--- config.mk ---
export PLATFORM = ihp-sg13g2
export DESIGN_NAME = input_debounce_flat
export DESIGN_NICKNAME = d
export VERILOG_FILES = /design/src/rtl/input_pkg.sv /design/src/rtl/input_debounce_if.sv /design/src/rtl/debounce_chan.sv /design/src/rtl/input_debounce.sv /design/src/flat_wrapper.sv
export SDC_FILE = /design/constraint.sdc
export NUM_CORES = 1
export LEC_CHECK = 0
export BUFFER_PORTS_ARGS = -buffer_cell sg13g2_buf_1
export CORE_ASPECT_RATIO = 0.75
export CORE_MARGIN = 20
export CORE_UTILIZATION = 30
export CTS_BUF_LIST = sg13g2_buf_2
export CTS_CLUSTER_DIAMETER = 50
export CTS_CLUSTER_SIZE = 7
export DETAILED_ROUTE_END_ITERATION = 7
export PLACE_DENSITY_LB_ADDON = 0.15
export RECOVER_POWER = 100
export SLEW_MARGIN = 20
export SYNTH_ARGS = -nofsm -noshare
export SYNTH_HDL_FRONTEND = slang
export SYNTH_SLANG_ARGS = --single-unit
--- constraint.sdc ---
create_clock -name clk -period 1.19 [get_ports clk]
set_input_delay 0.238 -clock clk [delete_from_list [all_inputs] [get_ports clk]]
set_output_delay 0.238 -clock clk [all_outputs]
set_load 0.005 [all_outputs]
--- src/rtl/input_pkg.sv ---
//==============================================================================
// Module : input_pkg
// Desc   : Shared constants and helpers for the pin-input debounce block.
// Rev    : 1.0 - initial release
//==============================================================================
`default_nettype none

package input_pkg;

    // 1 ms debounce window and 1 s long-press time on the 48 MHz oscillator
    localparam int unsigned c_debounce_cycles_48m = 48000;
    localparam int unsigned c_long_cycles_48m     = 48000000;

    // Registered view of one debounced channel
    typedef struct packed {
        logic level;
        logic rise;
        logic fall;
        logic long_press;
    } chan_out_t;

    // Counter width able to hold values 0..n-1, never narrower than one bit
    function automatic int unsigned cnt_width(input int unsigned n);
        return (n <= 2) ? 1 : $clog2(n);
    endfunction

endpackage

`default_nettype wire

--- src/rtl/input_debounce_if.sv ---
//==============================================================================
// Module : input_debounce_if
// Desc   : Pin-side inputs and fabric-side debounced outputs of input_debounce.
// Rev    : 1.0 - initial release
//==============================================================================
`default_nettype none

interface input_debounce_if #(
    parameter int unsigned NCH = 4
);
    logic [NCH-1:0] in_i;
    logic [NCH-1:0] level_o;
    logic [NCH-1:0] rise_o;
    logic [NCH-1:0] fall_o;
    logic [NCH-1:0] long_o;

    modport master (
        output in_i,
        input  level_o,
        input  rise_o,
        input  fall_o,
        input  long_o
    );

    modport slave (
        input  in_i,
        output level_o,
        output rise_o,
        output fall_o,
        output long_o
    );
endinterface

`default_nettype wire

--- src/rtl/debounce_chan.sv ---
//==============================================================================
// Module : debounce_chan
// Desc   : One channel: 2-flop sync, stability counter, long-press timer.
// Rev    : 1.0 - initial release
//==============================================================================
`default_nettype none

module debounce_chan
    import input_pkg::*;
#(
    parameter int unsigned DEBOUNCE_CYCLES = c_debounce_cycles_48m,
    parameter int unsigned LONG_CYCLES     = c_long_cycles_48m
) (
    input  wire logic      clk,
    input  wire logic      rst,
    input  wire logic      pin,
    output chan_out_t      evt
);

    localparam int unsigned c_dcnt_w = cnt_width(DEBOUNCE_CYCLES);
    localparam int unsigned c_hcnt_w = cnt_width(LONG_CYCLES + 1);

    localparam logic [c_dcnt_w-1:0] c_dcnt_last = c_dcnt_w'(DEBOUNCE_CYCLES - 1);
    localparam logic [c_hcnt_w-1:0] c_hcnt_max  = c_hcnt_w'(LONG_CYCLES);
    localparam logic [c_hcnt_w-1:0] c_hcnt_last = c_hcnt_w'(LONG_CYCLES - 1);

    logic                r_s1;
    logic                r_s2;
    logic [c_dcnt_w-1:0] r_dcnt;
    logic [c_hcnt_w-1:0] r_hcnt;
    logic                r_level;
    logic                r_rise;
    logic                r_fall;
    logic                r_long;

    logic                w_differ;
    logic                w_accept;
    logic [c_dcnt_w-1:0] w_dcnt_nxt;
    logic [c_hcnt_w-1:0] w_hcnt_nxt;
    logic                w_long_nxt;

    always_comb begin
        w_differ   = (r_s2 != r_level);
        w_accept   = w_differ && (r_dcnt == c_dcnt_last);
        w_dcnt_nxt = '0;
        w_hcnt_nxt = '0;
        w_long_nxt = 1'b0;

        // Any sample matching the current level throws away the partial count
        if (w_differ && !w_accept) begin
            w_dcnt_nxt = r_dcnt + 1'b1;
        end

        if (r_level) begin
            if (r_hcnt != c_hcnt_max) begin
                w_hcnt_nxt = r_hcnt + 1'b1;
                w_long_nxt = (r_hcnt == c_hcnt_last);
            end else begin
                w_hcnt_nxt = r_hcnt;
            end
        end
    end

    always_ff @(posedge clk) begin
        if (rst) begin
            r_s1    <= 1'b0;
            r_s2    <= 1'b0;
            r_dcnt  <= '0;
            r_hcnt  <= '0;
            r_level <= 1'b0;
            r_rise  <= 1'b0;
            r_fall  <= 1'b0;
            r_long  <= 1'b0;
        end else begin
            r_s1    <= pin;
            r_s2    <= r_s1;
            r_dcnt  <= w_dcnt_nxt;
            r_hcnt  <= w_hcnt_nxt;
            r_level <= w_accept ? r_s2 : r_level;
            r_rise  <= w_accept && r_s2;
            r_fall  <= w_accept && !r_s2;
            r_long  <= w_long_nxt;
        end
    end

    assign evt.level      = r_level;
    assign evt.rise       = r_rise;
    assign evt.fall       = r_fall;
    assign evt.long_press = r_long;

endmodule

`default_nettype wire

--- src/rtl/input_debounce.sv ---
//==============================================================================
// Module : input_debounce
// Desc   : NCH independent synchronizing debouncers with edge/long-press pulses.
// Rev    : 1.0 - initial release
//==============================================================================
`default_nettype none

module input_debounce
    import input_pkg::*;
#(
    parameter int unsigned NCH             = 4,
    parameter int unsigned DEBOUNCE_CYCLES = c_debounce_cycles_48m,
    parameter int unsigned LONG_CYCLES     = c_long_cycles_48m
) (
    input  wire logic          clk,
    input  wire logic          rst,
    input_debounce_if.slave    bus
);

    chan_out_t      w_evt [NCH];
    logic [NCH-1:0] w_level;
    logic [NCH-1:0] w_rise;
    logic [NCH-1:0] w_fall;
    logic [NCH-1:0] w_long;

    for (genvar n = 0; n < NCH; n++) begin : g_chan
        debounce_chan #(
            .DEBOUNCE_CYCLES (DEBOUNCE_CYCLES),
            .LONG_CYCLES     (LONG_CYCLES)
        ) u_chan (
            .clk (clk),
            .rst (rst),
            .pin (bus.in_i[n]),
            .evt (w_evt[n])
        );

        assign w_level[n] = w_evt[n].level;
        assign w_rise[n]  = w_evt[n].rise;
        assign w_fall[n]  = w_evt[n].fall;
        assign w_long[n]  = w_evt[n].long_press;
    end

    assign bus.level_o = w_level;
    assign bus.rise_o  = w_rise;
    assign bus.fall_o  = w_fall;
    assign bus.long_o  = w_long;

endmodule

`default_nettype wire

--- src/flat_wrapper.sv ---
// flat-port wrapper written by rule: the top's interface ports become plain ports
module input_debounce_flat import input_pkg::*;
#(
    parameter int unsigned NCH             = 4,
    parameter int unsigned DEBOUNCE_CYCLES = c_debounce_cycles_48m,
    parameter int unsigned LONG_CYCLES     = c_long_cycles_48m
)
  (clk, rst, bus_in_i, bus_level_o, bus_rise_o, bus_fall_o, bus_long_o);
  input_debounce_if #(.NCH(NCH)) bus_i ();
  input  wire logic clk;
  input  wire logic rst;
  input wire logic [$bits(bus_i.in_i)-1:0] bus_in_i;
  output wire logic [$bits(bus_i.level_o)-1:0] bus_level_o;
  output wire logic [$bits(bus_i.rise_o)-1:0] bus_rise_o;
  output wire logic [$bits(bus_i.fall_o)-1:0] bus_fall_o;
  output wire logic [$bits(bus_i.long_o)-1:0] bus_long_o;
  assign bus_i.in_i = bus_in_i;
  assign bus_level_o = bus_i.level_o;
  assign bus_rise_o = bus_i.rise_o;
  assign bus_fall_o = bus_i.fall_o;
  assign bus_long_o = bus_i.long_o;
  input_debounce #(.NCH(NCH), .DEBOUNCE_CYCLES(DEBOUNCE_CYCLES), .LONG_CYCLES(LONG_CYCLES)) u_core (.clk(clk), .rst(rst), .bus(bus_i));
endmodule
**After elaboration in Yosys (flattened, before gate mapping)**

Cells that the tools add are included.

- Add/subtract/negate cells: 8
- Eq/ne operators: 16
- Bitwise operators: 12
- Reductions and logical operators: 36

Operators with widths:

| cell | number |
|---|---|
| $add 26x1->26 const B | 4 |
| $eq 26x26->1 const B | 4 |
| $ne 26x26->1 const B | 4 |
| $add 16x1->16 const B | 4 |
| $eq 16x16->1 const B | 4 |
| $logic_and 1x1->1 | 16 |
| $reduce_or 2->1 | 8 |
| $not 1->1 | 12 |
| $reduce_or 3->1 | 4 |
| $logic_not 1->1 | 8 |
| $ne 1x1->1 | 4 |

- Register bits after elaboration: 192
- Bits of input ports: 6
- Word-level logic and storage cells: 104

**Longest topological paths before layout**

- Depth after elaboration: 6
- Gate-level depth with buffers: 8
- Gate-level depth less buffers: 5

**By module**

From an unflattened synthesis, not the netlist that was laid out.

- Cells, all modules: 1,048
- Area, all modules: 18,354.5 µm²

By module, submodules not included:

| module | instances | cells an instance | area an instance (µm²) | sequential area each (µm²) |
|---|---|---|---|---|
| debounce_chan | 4 | 262 | 4,588.6 | 2,351.5 |

**Worst setup path before layout**

No wires, ideal clock.

- Path kind: flip-flop to flip-flop
- Start point: register u_core.g_chan[0].u_chan.r_hcnt[10]
- End point: register u_core.g_chan[0].u_chan.r_hcnt[24]
- Library setup time: 124 ps
- Arrival time: 1,144 ps
- Required time: 1,066 ps
- Path slack: -79 ps
- Cell stages (with the launch flop): 9
- Buffers on the path: 3
- Period minus slack after synthesis: 1,269 ps
- Cells stage by stage: dfrbpq_1 -> buf_1 -> and3_1 -> buf_1 -> and4_1 -> buf_1 -> nand3_1 -> or3_1 -> a21oi_2

- Cells in the longest elaborated chain, start to end: 1
- Elaborated cells on any way between the ends: 2
- Those cells by class: add/sub: 1; eq/ne: 1

Ends and longest elaborated chain:

| what | line | source |
|---|---|---|
| start: declaration | debounce_chan.sv:30 | `logic [c_hcnt_w-1:0] r_hcnt;` |
| start signal: assignment | debounce_chan.sv:78 | `r_hcnt <= w_hcnt_nxt;` |
| $add 26x1->26 / $ne 26x26->1 (equally long branches) | debounce_chan.sv:56, debounce_chan.sv:55 |  |

Parallel ways exist; a longest one is shown, timed or not.
A chain may end at the register's enable or synchronous reset.

**Worst setup path after layout**

- Start point: register u_core.g_chan[1].u_chan.r_hcnt[0]
- End point: register u_core.g_chan[1].u_chan.r_hcnt[25]

- Cells in the longest elaborated chain, start to end: 1
- Elaborated cells on any way between the ends: 2
- Those cells by class: add/sub: 1; eq/ne: 1

Ends and longest elaborated chain:

| what | line |
|---|---|
| start: declaration | debounce_chan.sv:30 |
| start signal: assignment | debounce_chan.sv:78 |
| $add 26x1->26 / $ne 26x26->1 (equally long branches) | debounce_chan.sv:56, debounce_chan.sv:55 |

Parallel ways exist; a longest one is shown, timed or not.

==> reports/metrics.cfg <==
[worst_setup_path]
worst_path_max_delay_cell=dfrbpq_1
cpMostUsedCell=nand4_1
critPathMaxStageDelay_ns=0.21
crit_cells=6
reg2reg_from=u_core.g_chan[1].u_chan.r_hcnt[0]$_SDFFE_PP0P_
r2r_setup_slack_ns=0.004
reg2reg_to=u_core.g_chan[1].u_chan.r_hcnt[25]$_SDFFE_PP0P_
cp_data_required_time_ns=1.51
crit_fanout=8
crit_buf_inv=1
r2r_cells=6
cp-end-kind=flop
cp.arrival_ns=1.50
cpLargestDelayFamily=simple AND/OR/NAND/NOR gates
path_class=reg -> reg
path_cells=nand4_1 -> nor4_2 -> buf_2 -> nand4_1 -> xnor2_1 -> nor2_1
start_kind=flop

[yosys]
synth-simple-area-share=0.254
yosys_most_used_dff=dfrbpq_1
ys_ff_latch=192
ys_types=29
synth-compound-area-share=0.00612
synth_comb_area_leader=simple AND/OR/NAND/NOR gates
synthMuxAreaShare=0.00107
synth_cells=945
seq_area_frac_synth=0.556
syn-cell-area_um2=16900
synth_area_per_cell_um2=17.9
ys_warn_count=1
synth_xor_area_frac=0.136

[die]
start_util=0.308
taps=0
rows=53
placeableCoreArea_um2=54800
die_h_um=246
die-area_um2=77200
dieWidth_um=314
io_pins=22

[route]
vias=6494
route.detailed.drc=0
ant_nets=0
wl_mm=23.3
viasPerCell=4.96
wl_per_cell_um=17.8
first_pass_iters=4
first_iter_violations=207

[finish]
nets=1316
syn_to_final_growth_pct=17.2
diodes=0
fillerInstances=3554
drive_gt1_frac=0.0787

[placed_design]
gp_congestion=0.470
place_hpwl_mm=17.0
io_buffers=21

[power]
leakage_nw=2230
peakVddDrop_mv=10.7
power_density_nw_per_um2=558
power_mw=11.0

[sta]
rsz0062_at_grt=true
tns_ns=0
drv_slew=0
min_period_ns=1.19
hold_viol=0
finalClockSkew_ns=0.0170
slew_headroom=0.904
drv_fanout=1
fin_crit_sh=0.997
fmax_ghz=0.843
tightest_slew_ns=0.242
setup_viol=0
whs_ns=0.268

[min_path]
whs_endpoint=u_core.g_chan[3].u_chan.r_s2$_SDFF_PP0_
min_from=u_core.g_chan[3].u_chan.r_s1$_SDFF_PP0_
holdPathStages=1
holdCritPathClass=reg -> reg

[run]
maxCapViolCount=0

[clock_network]
htree_levels=5
clockBufferDepth=3
cts.sinks=192
root_buffer=buf_2
clk_pin_slew_ns=0.07
cts_inserted_buffers=49
cts_tree=built
clock_latency_ns=0.45

[grt]
overflow=0
grt_pass1_vias=6966
grt_pass1_wl_mm=38.3
track_usage=0.0404
antenna_found_initial=1
grt_max_degree=17

[status]
failed_checks=fanout limit
status=complete, but fails checks

## layout make-up
cell class	count	area (µm²)	share of cell area
Sequential cell	192	9420	0.476
Multi-Input combinational cell	649	6800	0.343
Timing Repair Buffer	202	1620	0.0818
Tie cell	192	1390	0.0703
Clock buffer	49	445	0.0224
Inverter	24	131	0.00659
## cells in the final DEF, fill, tap and decap left out, types with 16 or more instances in the layout
cell      netlist  layout
and4_1         22      22
nor2_1        184     182
nand3_1        42      42
dfrbpq_1      192     182
and2_1         28      28
inv_1          24      24
buf_1          65     174
nor4_1         22      20
xor2_1        103     103
buf_2          11      66
nand4_1        57      57
nand2_1        54      49
tiehi           1     192
xnor2_1        56      56
nand2b_1       16      16
## how the worst max path moves through the flow
stage / from / end
finish: u_core.g_chan[1].u_chan.r_hcnt[0]$_SDFFE_PP0P_ / u_core.g_chan[1].u_chan.r_hcnt[25]$_SDFFE_PP0P_
global route: u_core.g_chan[0].u_chan.r_hcnt[0]$_SDFFE_PP0P_ / u_core.g_chan[0].u_chan.r_hcnt[12]$_SDFFE_PP0P_
CTS: u_core.g_chan[0].u_chan.r_hcnt[0]$_SDFFE_PP0P_ / u_core.g_chan[0].u_chan.r_hcnt[16]$_SDFFE_PP0P_
detailed placement: u_core.g_chan[0].u_chan.r_hcnt[6]$_SDFFE_PP0P_ / u_core.g_chan[0].u_chan.r_hcnt[16]$_SDFFE_PP0P_
global placement: u_core.g_chan[0].u_chan.r_hcnt[6]$_SDFFE_PP0P_ / u_core.g_chan[0].u_chan.r_hcnt[16]$_SDFFE_PP0P_
floorplan: u_core.g_chan[0].u_chan.r_hcnt[0]$_SDFFE_PP0P_ / u_core.g_chan[0].u_chan.r_hcnt[24]$_SDFFE_PP0P_
## kinds of logic (layout without fill, tap and decap cells)
logic type / Yosys count / in the layout
compound gates: 10 / 10
xor+xnor: 159 / 159
buf+inv: 103 / 275
flops: 192 / 192
mux: 1 / 1
other cells: 1 / 192
simple gates: 479 / 479
## flip-flops by register name, summed over array words and instances, names as in the netlist
| name | cells |
|---|---|
| u_core.g_chan.u_chan.r_fall | 4 |
| u_core.g_chan.u_chan.r_hcnt | 104 |
| u_core.g_chan.u_chan.r_long | 4 |
| u_core.g_chan.u_chan.r_s2 | 4 |
| u_core.g_chan.u_chan.r_dcnt | 64 |
| u_core.g_chan.u_chan.r_s1 | 4 |
| u_core.g_chan.u_chan.r_rise | 4 |
| u_core.g_chan.u_chan.r_level | 4 |
## synth_stat cells (11+ instances only)
cell type,instances,area [µm²]
nand4_1,57,621
buf_2,11,99.8
nor3_1,19,172
nand2_1,54,392
dfrbpq_1,192,9410
inv_1,24,131
nor2b_1,14,127
buf_1,65,472
xor2_1,103,1500
nor4_1,22,240
nand3_1,42,381
and4_1,22,319
nor2_1,184,1340
and2_1,28,254
nand2b_1,16,145
xnor2_1,56,813
## power by group
group	internal, mW	switching (mW)
logic	0.0360	0.0974
clock network	0.817	1.44
registers	8.66	0.00491
total	9.51	1.54
## timing repair
action | 4_1_cts | 5_1_grt
gates resized for setup | 2 | 46
setup buffers | 3 | 24
endpoints found under the hold margin | 4 | 3
hold buffers | 4 | 1
endpoints found under the setup margin | 17 | 108
pin swaps | 6 | 37
## metal layers
metal / wire length [µm] / share of wire / track usage
Metal4: 243 / 0.010 / 0
Metal5: 27 / 0.0012 / 0
Metal3: 11800 / 0.51 / 0.0800
Metal2: 11200 / 0.48 / 0.0812
## through the flow
step / setup WS [ns] / std cells / cell area (µm²) / util
floorplan: -0.0396 / 1136 / 18300 / -
CTS: -0.0160 / 1283 / 19500 / 0.356
finish: 0.00351 / 1308 / 19800 / 0.362
global placement: -0.0489 / 1228 / 19000 / 0.347
detailed placement: -0.0632 / 1228 / 19000 / 0.347
global route: -0.106 / 1308 / 19800 / 0.362
Power figures use the tool's default switching activity.
